## src/rtl/core_sequencer_pkg.sv

```systemverilog
// Shared types and helpers for the multi-cycle core sequencer and its load/store aligner.
package core_sequencer_pkg;

    typedef enum logic [2:0] {
        FETCH_REQUEST  = 3'd0,
        FETCH_WAIT     = 3'd1,
        EXECUTE        = 3'd2,
        MEMORY_REQUEST = 3'd3,
        MEMORY_WAIT    = 3'd4,
        WRITEBACK      = 3'd5,
        HALTED         = 3'd6
    } sequencer_state_t;

    typedef enum logic [1:0] {
        TRAP_NONE                = 2'd0,
        TRAP_ILLEGAL_INSTRUCTION = 2'd1,
        TRAP_MISALIGNED_ACCESS   = 2'd2,
        TRAP_MEMORY_TIMEOUT      = 2'd3
    } trap_cause_t;

    // Encoding 3 is not a legal size and is handled as a word access.
    typedef enum logic [1:0] {
        SIZE_BYTE     = 2'd0,
        SIZE_HALFWORD = 2'd1,
        SIZE_WORD     = 2'd2
    } memory_size_t;

    // The memory port only ever sees word addresses.
    function automatic logic [31:0] word_align(input logic [31:0] address);
        return address & 32'hFFFF_FFFC;
    endfunction

endpackage

```

## src/rtl/core_sequencer_load_store_aligner.sv

```systemverilog
// Combinational lane logic: store byte enables and lane replication, load lane
// extraction with sign/zero extension, and the misaligned-access flag.
module load_store_aligner
    import core_sequencer_pkg::*;
(
    input  memory_size_t size,
    input  logic [1:0]   offset,
    input  logic         load_unsigned,
    input  logic [31:0]  store_data,
    input  logic [31:0]  read_data,
    output logic [3:0]   byte_enable,
    output logic [31:0]  write_data,
    output logic [31:0]  load_value,
    output logic         misaligned
);

    logic [7:0]  byte_lane;
    logic [15:0] half_lane;

    assign byte_lane = read_data[{offset, 3'b000} +: 8];
    assign half_lane = offset[1] ? read_data[31:16] : read_data[15:0];

    // Select lanes and extension according to access size.
    always_comb begin
        // NOTE: every output gets a value before the case so no path leaves a latch behind.
        byte_enable = 4'b1111;
        write_data  = store_data;
        load_value  = read_data;
        misaligned  = 1'b0;
        case (size)
            SIZE_BYTE: begin
                byte_enable = 4'b0001 << offset;
                write_data  = {4{store_data[7:0]}};
                load_value  = {{24{~load_unsigned & byte_lane[7]}}, byte_lane};
            end
            SIZE_HALFWORD: begin
                byte_enable = 4'b0011 << offset;
                write_data  = {2{store_data[15:0]}};
                load_value  = {{16{~load_unsigned & half_lane[15]}}, half_lane};
                misaligned  = offset[0];
            end
            default: begin
                misaligned = (offset != 2'b00);
            end
        endcase
    end

endmodule

```

## src/rtl/core_sequencer.sv

```systemverilog
// Multi-cycle control FSM for the tiny RISC-V core: shares one memory port between
// fetch and load/store, gates register-file and PC writes, and traps on illegal
// instructions, misaligned accesses and memory timeouts.
module core_sequencer
    import core_sequencer_pkg::*;
#(
    parameter int unsigned TIMEOUT_CYCLES = 255
) (
    input  logic        clock,
    input  logic        reset,
    input  logic        run_enable,
    input  logic [31:0] program_counter,
    input  logic        instruction_valid,
    input  logic        decoded_register_write_enable,
    input  logic        decoded_memory_read,
    input  logic        decoded_memory_write,
    input  logic [1:0]  memory_size,
    input  logic        load_unsigned,
    input  logic [31:0] data_address,
    input  logic [31:0] store_data,
    output logic        memory_request_valid,
    input  logic        memory_request_ready,
    output logic [31:0] memory_address,
    output logic        memory_write_enable,
    output logic [3:0]  memory_byte_enable,
    output logic [31:0] memory_write_data,
    input  logic        memory_response_valid,
    input  logic [31:0] memory_read_data,
    output logic [31:0] instruction,
    output logic [31:0] load_data,
    output logic        register_write_strobe,
    output logic        pc_update_enable,
    output logic        halted,
    output logic [1:0]  trap_cause
);

    localparam int unsigned COUNT_WIDTH = (TIMEOUT_CYCLES > 0) ? $clog2(TIMEOUT_CYCLES + 1) : 1;
    localparam logic [COUNT_WIDTH-1:0] TIMEOUT_LIMIT = COUNT_WIDTH'(TIMEOUT_CYCLES);

    sequencer_state_t       state;
    trap_cause_t            trap_q;
    logic                   fetch_pending;
    logic [31:0]            address_q;
    memory_size_t           size_q;
    logic [1:0]             offset_q;
    logic                   unsigned_q;
    logic [COUNT_WIDTH-1:0] timeout_count;

    logic                   in_execute;
    logic                   memory_access;
    logic                   counting;
    logic                   timeout_hit;
    memory_size_t           align_size;
    logic [1:0]             align_offset;
    logic                   align_unsigned;
    logic [3:0]             align_byte_enable;
    logic [31:0]            align_write_data;
    logic [31:0]            align_load_value;
    logic                   align_misaligned;

    assign trap_cause    = trap_q;
    assign in_execute    = (state == EXECUTE);
    assign memory_access = decoded_memory_read | decoded_memory_write;

    // The decoder drives the aligner during EXECUTE; afterwards the latched access shape does.
    assign align_size     = in_execute ? memory_size_t'(memory_size) : size_q;
    assign align_offset   = in_execute ? data_address[1:0] : offset_q;
    assign align_unsigned = in_execute ? load_unsigned : unsigned_q;

    assign counting = ((state == FETCH_REQUEST) && memory_request_valid) ||
                      (state == FETCH_WAIT) || (state == MEMORY_REQUEST) ||
                      (state == MEMORY_WAIT);
    assign timeout_hit = (TIMEOUT_CYCLES != 0) && (timeout_count == TIMEOUT_LIMIT);

    load_store_aligner u_aligner (
        .size          (align_size),
        .offset        (align_offset),
        .load_unsigned (align_unsigned),
        .store_data    (store_data),
        .read_data     (memory_read_data),
        .byte_enable   (align_byte_enable),
        .write_data    (align_write_data),
        .load_value    (align_load_value),
        .misaligned    (align_misaligned)
    );

    // Request valid, fetch address and commit strobes decoded from the current state.
    always_comb begin
        memory_request_valid  = 1'b0;
        memory_address        = address_q;
        register_write_strobe = 1'b0;
        pc_update_enable      = 1'b0;
        case (state)
            FETCH_REQUEST: begin
                // A fetch already presented stays up even if run_enable drops.
                memory_request_valid = run_enable | fetch_pending;
                if (!fetch_pending) begin
                    memory_address = word_align(program_counter);
                end
            end
            EXECUTE: begin
                if (instruction_valid && !memory_access) begin
                    register_write_strobe = decoded_register_write_enable;
                    pc_update_enable      = 1'b1;
                end
            end
            MEMORY_REQUEST: memory_request_valid = 1'b1;
            MEMORY_WAIT: begin
                if (memory_response_valid && !timeout_hit && memory_write_enable) begin
                    pc_update_enable = 1'b1;
                end
            end
            WRITEBACK: begin
                register_write_strobe = 1'b1;
                pc_update_enable      = 1'b1;
            end
            default: ;
        endcase
    end

    // Sequencer state, request registers, trap status and timeout counter.
    always_ff @(posedge clock) begin
        // NOTE: sequential state uses non-blocking assignments so every register samples pre-edge values.
        if (reset) begin
            state               <= FETCH_REQUEST;
            trap_q              <= TRAP_NONE;
            fetch_pending       <= 1'b0;
            address_q           <= '0;
            size_q              <= SIZE_BYTE;
            offset_q            <= '0;
            unsigned_q          <= 1'b0;
            timeout_count       <= '0;
            memory_write_enable <= 1'b0;
            memory_byte_enable  <= '0;
            memory_write_data   <= '0;
            instruction         <= '0;
            load_data           <= '0;
            halted              <= 1'b0;
        end else if (counting && timeout_hit) begin
            // Timeout wins over any handshake or response in the same cycle.
            state               <= HALTED;
            trap_q              <= TRAP_MEMORY_TIMEOUT;
            halted              <= 1'b1;
            fetch_pending       <= 1'b0;
            memory_write_enable <= 1'b0;
            timeout_count       <= '0;
        end else begin
            case (state)
                FETCH_REQUEST: begin
                    if (memory_request_valid) begin
                        if (memory_request_ready) begin
                            state         <= FETCH_WAIT;
                            fetch_pending <= 1'b0;
                            timeout_count <= '0;
                        end else begin
                            fetch_pending <= 1'b1;
                            address_q     <= memory_address;
                            timeout_count <= timeout_count + 1'b1;
                        end
                    end
                end
                FETCH_WAIT: begin
                    if (memory_response_valid) begin
                        instruction   <= memory_read_data;
                        state         <= EXECUTE;
                        timeout_count <= '0;
                    end else begin
                        timeout_count <= timeout_count + 1'b1;
                    end
                end
                EXECUTE: begin
                    if (!instruction_valid) begin
                        state  <= HALTED;
                        trap_q <= TRAP_ILLEGAL_INSTRUCTION;
                        halted <= 1'b1;
                    end else if (memory_access && align_misaligned) begin
                        state  <= HALTED;
                        trap_q <= TRAP_MISALIGNED_ACCESS;
                        halted <= 1'b1;
                    end else if (memory_access) begin
                        address_q           <= word_align(data_address);
                        memory_write_enable <= decoded_memory_write;
                        memory_byte_enable  <= align_byte_enable;
                        memory_write_data   <= align_write_data;
                        size_q              <= align_size;
                        offset_q            <= data_address[1:0];
                        unsigned_q          <= load_unsigned;
                        state               <= MEMORY_REQUEST;
                    end else begin
                        state <= FETCH_REQUEST;
                    end
                end
                MEMORY_REQUEST: begin
                    if (memory_request_ready) begin
                        state         <= MEMORY_WAIT;
                        timeout_count <= '0;
                    end else begin
                        timeout_count <= timeout_count + 1'b1;
                    end
                end
                MEMORY_WAIT: begin
                    if (memory_response_valid) begin
                        timeout_count <= '0;
                        if (memory_write_enable) begin
                            memory_write_enable <= 1'b0;
                            state               <= FETCH_REQUEST;
                        end else begin
                            load_data <= align_load_value;
                            state     <= WRITEBACK;
                        end
                    end else begin
                        timeout_count <= timeout_count + 1'b1;
                    end
                end
                WRITEBACK: state <= FETCH_REQUEST;
                default: ;
            endcase
        end
    end

endmodule

```

## config.mk

```make
export PLATFORM = asap7
export DESIGN_NAME = core_sequencer
export DESIGN_NICKNAME = d
export VERILOG_FILES = /design/src/rtl/core_sequencer_pkg.sv /design/src/rtl/core_sequencer_load_store_aligner.sv /design/src/rtl/core_sequencer.sv
export SDC_FILE = /design/constraint.sdc
export NUM_CORES = 1
export LEC_CHECK = 0
export ABC_AREA = 1
export BUFFER_PORTS_ARGS = -buffer_cell BUFx2_ASAP7_75t_R
export CAP_MARGIN = 10
export CORE_UTILIZATION = 50
export CORNER = BC
export CTS_CLUSTER_DIAMETER = 40
export DETAILED_ROUTE_END_ITERATION = 16
export HOLD_SLACK_MARGIN = 15.0
export MAX_ROUTING_LAYER = M5
export PLACE_DENSITY = 0.79
export SETUP_SLACK_MARGIN = 40.0
export SYNTH_ARGS = -nofsm -noshare
export SYNTH_HDL_FRONTEND = slang
export SYNTH_SLANG_ARGS = --single-unit
```

## constraint.sdc

```tcl
# times in ps, capacitances in fF
create_clock -name clock -period 250 [get_ports clock]
set_input_delay 37.5 -clock clock [delete_from_list [all_inputs] [get_ports clock]]
set_output_delay 37.5 -clock clock [all_outputs]
set_load 2 [all_outputs]
```

After elaboration in Yosys (flattened, before gate mapping)
Index checks and enable logic that the tools add are counted.
- $add $sub $neg: 1
- equality and inequality tests: 22
- shifts and indexed selects: 3
- mux-type cells: 51
- bitwise logic cells: 8
- reduce and logical (&&, ||, !) cells: 32
- operators by type and width (operator ; number):
    $mux W32 ; 7
    $pmux W32 S2 ; 3
    $shiftx A32 B6 Y8 ; 1
    $mux W3 ; 9
    $mux W8 ; 3
    $pmux W8 S3 ; 1
    $pmux W3 S6 ; 1
    $mux W16 ; 1
    $ne A2 B2 Y1 const B ; 8
    $ne A3 B2 Y1 const B ; 5
    $mux W2 ; 7
    $mux W1 ; 13
    $reduce_and A6 Y1 ; 2
    $reduce_and A5 Y1 ; 2
    $add A8 B1 Y8 const B ; 1
    $eq A8 B8 Y1 const B ; 1
    $pmux W1 S2 ; 4
    $pmux W4 S2 ; 1
    $reduce_bool A2 Y1 ; 4
    $reduce_and A7 Y1 ; 1
    $reduce_bool A7 Y1 ; 1
    $eq A3 B2 Y1 const B ; 2
    $eq A3 B3 Y1 const B ; 2
    $logic_and A1 B1 Y1 ; 6
    other kinds (20) ; 31
- bits in registers: 153
- bits of input ports: 140
- word-level logic and storage cells: 132

Longest topological paths before layout
Gate-level depths: netlist (run 1).
- word-level depth: 9
- gate-level depth with buffers: 12

Cells and area by module
From an unflattened synthesis (run 1), not the netlist that was laid out.
- cell total of the unflattened synthesis: 1313
- area total of the unflattened synthesis: 153.382 µm²
- by module, submodules not included (module ; times used ; cells an instance ; area an instance (µm²)):
    core_sequencer ; 1 ; 1100 ; 133.115
    load_store_aligner ; 1 ; 213 ; 20.266

Least setup slack after synthesis (run 1)
No wires, ideal clock.
- path type: flip-flop to flip-flop
- start: register state[0]
- end: register load_data[27]
- setup time: 15.2 ps
- arrival: 256.2 ps
- data required time: 234.8 ps
- slack: -21.4 ps
- stages on the path, launching flop included: 13
- path buffers: 3
- cell sequence: DFFHQNx1 BUFx6f AND2x4 NAND2x2 BUFx6f OAI21x1 OAI21x1 AOI21x1 OAI21x1 AOI21x1 BUFx12f NOR2x2 NOR2x2
- word-level cells in the longest chain between the ends: 9
- elaborated cells between the ends (all ways): 24
- ends and longest elaborated chain (element ; line ; RTL):
    start: declaration ; core_sequencer.sv:40 ; sequencer_state_t state;
    start signal: assignment ; core_sequencer.sv:125 ; state <= FETCH_REQUEST;
    start signal: assignment ; core_sequencer.sv:141 ; state <= HALTED;
    start signal: assignment ; core_sequencer.sv:152 ; state <= FETCH_WAIT;
    branches (longest 9 deep; another with $shiftx A32 B6 Y8) ; -- ;
    end signal: assignment ; core_sequencer.sv:208 ; load_data <= align_load_value;
    end: declaration ; core_sequencer.sv:30 ; output logic [31:0] load_data,
Several ways; the timed one is not identified.
A chain may end at the register's enable or synchronous reset.

Final worst setup path (run 1)
- start: register state[2]
- end: register memory_write_data[31]
- word-level cells in the longest chain between the ends: 9
- elaborated cells between the ends (all ways): 22
- ends and longest elaborated chain (element ; line ; RTL):
    $eq A3 B2 Y1 / $logic_not A3 Y1 (equally long branches) ; core_sequencer.sv:71, core_sequencer.sv:93, core_sequencer.sv:70 ;
    $pmux W1 S2 ; core_sequencer.sv:93 ; case (state)
    $logic_and A1 B1 Y1 ; core_sequencer.sv:70 ; assign counting = ((state == FETCH_REQUEST) && memory_request_valid) ||
    $logic_or A1 B1 Y1 ; core_sequencer.sv:70 ;
    $logic_or A1 B1 Y1 (2 in a row) ; core_sequencer.sv:71 ; (state == FETCH_WAIT) || (state == MEMORY_REQUEST) ||
    $logic_and A1 B1 Y1 ; core_sequencer.sv:139 ; end else if (counting && timeout_hit) begin
    $not A1 Y1 (no source line) ; -- ;
    $reduce_and A5 Y1 (no source line) ; -- ;
    end signal: assignment ; core_sequencer.sv:184 ; memory_write_data <= align_write_data;
    end: declaration ; core_sequencer.sv:26 ; output logic [31:0] memory_write_data,
Several ways; a longest one is shown, not always the timed one.

==> metrics, run 1 <==
half-perimeter wire length after placement=2570 µm; IO buf count=276; worst hold path depth=5; drt via density=6.819; I/O pin cnt=279; final hold vios=0; DR WL M4=507 µm; Setup CP Type=flop to flop; DRT iter0 DRCs=152; setup ws final=-20.85 ps; post-synthesis sequential area ratio=31.83%; Power Dens Cells=34240 mW/mm²; Layout area overhead=49.83%; Net Count, Synth=1355; TritonCTS clock tree=built; WP data arrival=319 ps; WL/cell=2.204 µm; first-pass GRT wire length=6385 µm; reg-to-reg startpoint=state[2]$_SDFFE_PP0P_; DRT Pass-1 Iters=4; Netlist Area Pre-Place=140.2 µm²; Slew Limit Headroom=37.59%; clock share of power=14.0%; full die area=351.3 µm²; clk sinks=153; YS warnings=1; drc violations=0; DR WL M3=2206 µm; share of cells above drive strength 1=49.75%; CTS root buf=BUFx4; worst hold endpoint=memory_write_data[26]$_SDFFE_PP0P_; RSZ-0062 raised after global routing=true; post-route ant nets=0; Critical Path RT=299 ps; die extent in y=18.74 µm; sequential power share=19.1%; diodes inserted=0; fin crit period=270.8 ps; Final #Nets=1928; Logic pwr share=66.9%; fmax=3692 MHz; GPL Wtd Cong=0.6215; placed inst area=171.8 µm²; vias in the first global route=12496; Seq cells post-synth=153; max-cap violations=0; Initial Util=51.00%; hold_sp=store_data[26]; worst-skew pair later-pin latency=64 ps; Worst R2R End=memory_write_data[31]$_SDFFE_PP0P_; CTS buffer count=17; std cell rows=61; flop2flop setup slack=-21 ps; worst-path maximum fanout=8; final-report max-slew violation count=0; Die W=18.74 µm; Leakage Power=149.6 nW; Netlist cell types=29; status=complete, but fails checks; pin count of the biggest net entering global routing=74; M2 Wirelength=1376 µm; Startpoint Class=flop; average size of a mapped cell=0.1154 µm²; DR vias=13112; Min-Delay Path Class=primary input to flop; Setup crit end kind=flop; Routed WL=4239 µm; Design Area, Final=210.0 µm²; Sw Pwr=0.003258 W; VDD IR-drop max=0.02168 V; core area=274.8 µm²; Clock transition at path regs=15 ps; final clock skew=4.913 ps; Mapped Cells=1215; sw frac=45.32%; Util after Layout=76.41%; worst-margin pin slew=199.7 ps; cell internal pwr=0.003932 W; fin crit share=108.3%; Synth Flop Type=DFFHQNx1; setup_tns=-1502 ps; Setup Viol. Count Final=126; FF-to-FF path depth=13; Post-synth ARST share=0%; clk buf depth=2; total congestion overflow=0; Tot GR Track Use=18.56%; violated checks=negative setup slack; H-tree levels=4
-- how the worst max path moves through the flow --
stage	startpoint	to	slack (ps)	depth (start not counted)
after floorplan	state[0]$_SDFFE_PP0P_	load_data[21]$_SDFFE_PP0P_	-21	12
after global placement	state[0]$_SDFFE_PP0P_	load_data[29]$_SDFFE_PP0P_	6	11
after detailed placement	state[0]$_SDFFE_PP0P_	load_data[29]$_SDFFE_PP0P_	5	11
after CTS	timeout_count[0]$_SDFFE_PP0P_	pc_update_enable	-14	8
after global routing	state[2]$_SDFFE_PP0P_	memory_write_data[25]$_SDFFE_PP0P_	-23	13
final	state[2]$_SDFFE_PP0P_	memory_write_data[31]$_SDFFE_PP0P_	-21	13
-- kinds of logic (layout without fill, tap and decap cells) --
kind of cell | after synthesis | after routing | share of synthesized area, %
compound gates | 385 | 385 | 29.48
simple gates | 411 | 413 | 28.19
buf+inv | 266 | 850 | 10.50
flops | 153 | 153 | 31.83
-- metal layers --
| metal | vias up | global-route usage (%) | part of all wire, % |
|---|---|---|---|
| M7 | - | - | 0 |
| M6 | 0 | - | 0 |
| M5 | 0 | 3.194 | 3.5 |
| M4 | 163 | 3.804 | 12 |
| M3 | 954 | 31.45 | 52 |
| M2 | 6971 | 30.28 | 32 |
| M1 | 5024 | - | - |
-- cell type report --
cell class                 instances  area [µm²]
timing repair buffer             633       56.53
multi-input combinational        798       90.19
fill                            1020       64.82
sequential                       153       44.61
clock inverter                    12       2.245
tap                              122       3.558
inverter                         185       8.384
clock buffer                      20       4.476
-- power by group through the flow --
stage	clock, W	sequential [W]	combinational [W]
after global routing	0.00104	0.00138	0.00495
final	0.00101	0.00137	0.00481
after global placement	0	0.00139	0.00374
after detailed placement	0	0.00139	0.00376
after floorplan	0	0.00138	0.00306
after CTS	0.00101	0.00136	0.00457
-- layout by cell type (no fill, tap or decap), drive strengths merged --
cell type    n
CKINVDC      4
AND4         1
NAND3       28
AND3        45
NOR3         1
OR2          2
DFFHQN     153
INV        193
OA211        1
AO22         7
AOI22        9
AND2        35
OR4          2
AO32         2
OAI21      109
NOR2       124
NAND2      175
AOI211       1
OA21         7
BUF        653
AO21       134
AOI21      115
-- worst max-delay path, stage by stage (launching register included) --
cell      delay [ps]
DFFHQNx1          44
BUFx3             19
NAND2x2            9
BUFx6f            14
OAI21x1           10
OAI21x1           21
NAND3x1           23
NAND3x1           14
BUFx6f            17
BUFx6f            12
NOR2x2            20
BUFx6f            23
OAI21x1           12
AOI21x1            9
-- sequential cells by signal, summed over array words and instances, names as in the netlist, 2 cells and up --
signal,cells
memory_byte_enable,4
memory_write_data,32
address_q,32
state,3
trap_cause,2
timeout_count,8
instruction,32
size_q,2
load_data,32
offset_q,2
-- timing repair --
action / 4_1_cts / 5_1_grt
endpoints found under the hold margin: 136 / 1
pin swaps: 89 / 59
hold buffers: 179 / 1
setup endpoints to repair: 181 / 188
setup buffers: 48 / 19
cloned: 25 / 2
gates resized for setup: 187 / 44
-- cells in the mapped netlist (all sizes together), types with 9 or more instances --
| cell type | instances | share of area [%] |
|---|---|---|
| DFFHQN | 153 | 32 |
| NAND3 | 28 | 3.2 |
| INV | 185 | 5.8 |
| OAI21 | 109 | 9.1 |
| NAND2 | 174 | 11 |
| AOI22 | 9 | 0.94 |
| NOR2 | 123 | 8.5 |
| AND3 | 45 | 2.8 |
| AOI21 | 115 | 9.6 |
| BUF | 81 | 4.7 |
| AND2 | 35 | 2.2 |
| AO21 | 134 | 8.4 |
-- metrics by stage --
step,hold slack (ps),total power (W),setup WS [ps],instances
final,16.28,0.007190,-20.85,1923
after global routing,14.99,0.007364,-23.18,1923
after CTS,15.11,0.006944,-13.55,1901
after detailed placement,36.11,0.005151,4.830,1617
after global placement,35.91,0.005128,6.349,1617
after floorplan,35.16,0.004440,-21.08,1215
(Power assumes the default switching activity.)
==> run 2: changes to the inputs <==
--- a/config.mk
+++ b/config.mk
@@ -8,13 +8,15 @@
 export ABC_AREA = 1
 export BUFFER_PORTS_ARGS = -buffer_cell BUFx2_ASAP7_75t_R
 export CAP_MARGIN = 10
-export CORE_UTILIZATION = 50
+export CELL_PAD_IN_SITES_DETAIL_PLACEMENT = 1
+export CELL_PAD_IN_SITES_GLOBAL_PLACEMENT = 2
+export CORE_UTILIZATION = 30
 export CORNER = BC
 export CTS_CLUSTER_DIAMETER = 40
 export DETAILED_ROUTE_END_ITERATION = 16
 export HOLD_SLACK_MARGIN = 15.0
 export MAX_ROUTING_LAYER = M5
-export PLACE_DENSITY = 0.79
+export PLACE_DENSITY_LB_ADDON = 0.1
 export SETUP_SLACK_MARGIN = 40.0
 export SYNTH_ARGS = -nofsm -noshare
 export SYNTH_HDL_FRONTEND = slang
==> metrics, run 2 (synthesized netlist as in run 1, its figures left out) <==
post-route ant nets=0; Routed WL=4465 µm; CTS buffer count=17; die extent in y=23.61 µm; status=complete, but fails checks; final hold vios=0; sequential power share=18.5%; GPL Wtd Cong=0.5787; Critical Path RT=297 ps; total congestion overflow=0; Die W=23.61 µm; RSZ-0062 raised after global routing=true; H-tree levels=4; Setup crit end kind=flop; worst hold path depth=5; Setup Viol. Count Final=98; Clock transition at path regs=10 ps; TritonCTS clock tree=built; Setup CP Type=flop to flop; critical path, cell by cell=BUFx3 > BUFx6f > BUFx12f > OAI21x1 > OAI21x1 > NAND2x1 > AOI21x1 > NAND3x1 > BUFx3 > INVx3 > NAND2x2 > BUFx6f > NAND2x2 > AOI21x1; final-report max-slew violation count=0; DR WL M3=2161 µm; DRT Pass-1 Iters=4; worst-path maximum fanout=8; Initial Util=30.50%; Layout fillers=3158; slowest CP cell=DFFHQNx1; WP data arrival=308 ps; most frequent cells in the layout=BUFx2, INVx1, DFFHQNx1, AO21x1, AOI21x1; Util after Layout=45.67%; Sw Pwr=0.003176 W; worst-skew pair later-pin latency=60 ps; setup_tns=-469.4 ps; Worst R2R End=memory_write_data[28]$_SDFFE_PP0P_; full die area=557.6 µm²; critical path's largest stage delay=37 ps; diodes inserted=0; worst-margin pin slew=114.3 ps; final clock skew=4.949 ps; pin count of the biggest net entering global routing=33; std cell rows=79; pre-CTS setup slack=-7.481 ps; Layout area overhead=49.76%; vias in the first global route=12344; setup ws final=-11.64 ps; half-perimeter wire length after placement=3190 µm; fin crit share=104.7%; share of cells above drive strength 1=48.16%; clk sinks=153; fmax=3822 MHz; flop2flop setup slack=-12 ps; CTS root buf=BUFx8; clock share of power=15.8%; max-cap violations=0; most common cell after layout, fill and taps aside=BUFx2; DR WL M4=237 µm; hold_sp=data_address[26]; FF/Latch Area=44.61 µm²; DR vias=12365; drt via density=6.348; violated checks=negative setup slack; reg-to-reg startpoint=state[1]$_SDFFE_PP0P_; cell internal pwr=0.004208 W; Fin Hold WS=16.76 ps; first-pass GRT wire length=6875 µm; Final #Nets=1921; I/O pin cnt=279; worst hold endpoint=address_q[26]$_SDFFE_PP0P_; FF-to-FF path depth=14; DRT iter0 DRCs=140; Tot GR Track Use=12.81%; Min-Delay Path Class=primary input to flop; area of the multi-input gates=88.92 µm²; critical path startpoint=state[1]$_SDFFE_PP0P_; Slew Limit Headroom=64.29%; IO buf count=276; Startpoint Class=flop; WL/cell=2.292 µm; Leakage Power=149.7 nW; core area=459.6 µm²; fin crit period=261.6 ps; sw frac=43.01%; Power Dens Cells=35180 mW/mm²; M2 Wirelength=1912 µm; VDD IR-drop max=0.01364 V; drc violations=0; Logic pwr share=65.7%; clk buf depth=2
[run 2: cell count changes in the layout (fill, tap and decap cells not counted), moves of 3 or more]
cell / before / now
NAND2x1: 63 / 85
NAND2x2: 112 / 91
BUFx16f: 1 / 16
BUFx10: 16 / 3
BUFx2: 426 / 420
BUFx3: 110 / 106
BUFx6f: 76 / 80
INVx6: 4 / 0
BUFx12: 1 / 4
BUFx12f: 12 / 15
BUFx24: 3 / 0
BUFx4f: 5 / 8
[run 2: worst max path at each step]
stage	end	slack (ps)	cells after the start
after floorplan	load_data[21]$_SDFFE_PP0P_	-21	12
after global placement	memory_write_data[17]$_SDFFE_PP0P_	-4	11
after detailed placement	memory_write_data[17]$_SDFFE_PP0P_	-7	11
after CTS	pc_update_enable	-13	8
after global routing	memory_address[29]	-21	8
final	memory_write_data[28]$_SDFFE_PP0P_	-12	14
[run 2: power by group through the flow]
stage	Clock [W]	Combinational [W]	Sequential, W
2_1_floorplan	0	0.00306	0.00138
3_3_place_gp	0	0.00383	0.00139
3_5_place_dp	0	0.00384	0.00139
4_1_cts	0.00118	0.00471	0.00137
5_1_grt	0.00121	0.00507	0.00138
6_report	0.00116	0.00485	0.00137
[run 2: critical path: cells and delay by family, from the launching register on]
| kind | cells | cell delay, ps |
|---|---|---|
| compound gates | 4 | 43 |
| simple gates | 4 | 61 |
| buf+inv | 6 | 95 |
| flops | 1 | 37 |
[run 2: final cells by class]
| type | count | share of cell area [%] |
|---|---|---|
| clock buffer | 27 | 3.202 |
| clock inverter | 1 | 0.03473 |
| inverter | 185 | 4.001 |
| multi-input combinational | 798 | 42.37 |
| sequential | 153 | 21.26 |
| tap | 158 | 2.195 |
| timing repair buffer | 626 | 26.94 |
[run 2: what timing repair did]
item                       CTS  global route
hold buffers               164             0
pin swaps                  133            85
hold endpoints to repair   120             0
setup endpoints to repair  188           188
resized for setup          202            36
cloned                      21             0
setup buffers               53            19
[run 2: per-stage QoR]
step / total power, W / std cells / cell area (µm²)
2_1_floorplan: 0.004440 / 1215 / 146.8
3_3_place_gp: 0.005221 / 1663 / 173.3
3_5_place_dp: 0.005231 / 1663 / 173.3
4_1_cts: 0.007264 / 1929 / 206.4
5_1_grt: 0.007658 / 1948 / 209.9
6_report: 0.007385 / 1948 / 209.9
[run 2: layer usage]
layer / GRT usage, % / share of wire (%)
M2: 22.80 / 43
M3: 19.90 / 48
M4: 2.461 / 5.3
M5: 2.709 / 3.4
M6: - / 0
M7: - / 0
==> run 3: changes to the inputs <==
--- a/config.mk
+++ b/config.mk
@@ -15,7 +15,6 @@
 export CTS_CLUSTER_DIAMETER = 40
 export DETAILED_ROUTE_END_ITERATION = 16
 export HOLD_SLACK_MARGIN = 15.0
-export MAX_ROUTING_LAYER = M5
 export PLACE_DENSITY_LB_ADDON = 0.1
 export SETUP_SLACK_MARGIN = 40.0
 export SYNTH_ARGS = -nofsm -noshare
==> metrics, run 3 (synthesized netlist as in run 1, its figures left out) <==
status=complete, but fails checks; violated checks=negative setup slack; RSZ-0062 raised after global routing=true; first-pass GRT wire length=6825 µm; most common cell after layout, fill and taps aside=BUFx2; Setup CP Type=flop to output pin; Slew Limit Headroom=49.84%; Clock transition at path regs=13 ps; CTS root buf=BUFx8; I/O pin cnt=279; full die area=557.6 µm²; CP top delay family=buffers and inverters; Startpoint Class=flop; critical path's largest stage delay=41 ps; fmax=3810 MHz; WP buf/inv=3; most frequent cells in the layout=BUFx2, INVx1, DFFHQNx1, AO21x1, AOI21x1; sequential power share=17.9%; final hold vios=0; worst-margin pin slew=160.5 ps; H-tree levels=4; final clock skew=5.407 ps; worst-path maximum fanout=6; CTS buffer count=17; clock share of power=17.3%; Setup Viol. Count Final=81; pre-CTS setup slack=-2.582 ps; worst-skew pair later-pin latency=61 ps; flop2flop setup slack=-8 ps; Setup crit end kind=output pin; diodes inserted=0; Min-Delay Path Class=primary input to flop; clk buf depth=2; core area=459.6 µm²; DRT Pass-1 Iters=4; DRT iter0 DRCs=96; setup ws final=-12.50 ps; half-perimeter wire length after placement=3164 µm; share of cells above drive strength 1=48.62%; Die W=23.61 µm; Initial Util=30.50%; Sw Pwr=0.003242 W; fin crit period=262.5 ps; DR vias=12315; Final #Nets=1906; std cell rows=79; slowest CP cell=DFFHQNx1; Power Dens Cells=36100 mW/mm²; final-report max-slew violation count=0; Tot GR Track Use=9.787%; pin count of the biggest net entering global routing=47; drt via density=6.358; WP data arrival=225 ps; fin crit share=105.0%; TritonCTS clock tree=built; total congestion overflow=0; CP most frequent cell=BUFx6f; drc violations=0; cell internal pwr=0.004408 W; max-cap violations=0; Logic pwr share=64.8%; clk sinks=153; sw frac=42.38%; WL/cell=2.300 µm; critical path, cell by cell=AND2x4 > NAND2x2 > NOR2x2 > BUFx6f > BUFx6f > NOR2x1 > AO21x1 > BUFx2; Routed WL=4455 µm; Layout fillers=3114; Critical Path RT=213 ps; Fin Hold WS=16.94 ps; post-route ant nets=0; die extent in y=23.61 µm; IO buf count=276; Layout area overhead=51.19%; vias in the first global route=12310; VDD IR-drop max=0.01232 V; Leakage Power=152.3 nW; GPL Wtd Cong=0.5346
-- run 3: cell types whose count changed in the layout (fill, tap and decap cells not counted), sizes merged --
cell,before,now
NAND2,176,174
BUF,653,639
INV,186,191
-- run 3: final cells by class --
type                    instances  area [µm²]  share of cell area (%)
repair buffers                613       56.60                   26.71
multi-input cells             796       89.70                   42.33
clock inverters                 6      0.4957                  0.2339
clock buffers                  26       7.494                   3.537
well taps                     158       4.607                   2.174
inverters                     185       8.398                   3.963
flip-flops and latches        153       44.61                   21.05
-- run 3: metrics by stage --
step                cell area, µm²  cells  utilization, %  setup TNS (ps)  power, W
floorplan                    146.8   1215               -          -919.1  0.004440
global placement             173.2   1659           37.68         -0.1988  0.005222
detailed placement           173.2   1659           37.68          -8.026  0.005229
CTS                          207.9   1916           45.23          -297.2  0.007515
global route                 211.9   1937           46.11           -1632  0.007923
finish                       211.9   1937           46.11          -451.9  0.007650
-- run 3: tightest hold or removal path: stages --
cell     delay [ps]
BUFx2            10
AND3x1           11
AO21x1           15
NAND2x2           7
AOI21x1           6
-- run 3: power groups by stage --
stage / clock network, W / logic, W / registers (W)
3_3_place_gp: 0 / 0.00383 / 0.00139
4_1_cts: 0.00134 / 0.00480 / 0.00137
6_report: 0.00132 / 0.00496 / 0.00137
3_5_place_dp: 0 / 0.00384 / 0.00139
5_1_grt: 0.00137 / 0.00517 / 0.00138
2_1_floorplan: 0 / 0.00306 / 0.00138
-- run 3: timing repair --
| action | 4_1_cts | 5_1_grt |
|---|---|---|
| setup buffers | 53 | 16 |
| endpoints found under the setup margin | 187 | 188 |
| endpoints found under the hold margin | 101 | 2 |
| pin swaps | 120 | 76 |
| hold buffers | 152 | 2 |
| gates resized for setup | 198 | 45 |
| gates cloned | 20 | 3 |
-- run 3: metal layers --
layer / up-vias / routed length [µm] / global-route usage (%)
M7: - / 0 / 0
M6: 0 / 0 / 0
M5: 0 / 183 / 3.047
M4: 167 / 294 / 3.078
M3: 508 / 2115 / 19.55
M2: 6662 / 1861 / 22.07
M1: 4978 / - / -
-- run 3: final timing paths --
check,from,endpoint,cells past startpoint
setup / recovery,state[2]$_SDFFE_PP0P_,memory_address[24],8
setup reg to reg,state[2]$_SDFFE_PP0P_,load_data[24]$_SDFFE_PP0P_,14
hold / removal,data_address[27],address_q[27]$_SDFFE_PP0P_,5
hold reg to reg,instruction[21]$_SDFFE_PP0P_,instruction[21]$_SDFFE_PP0P_,1
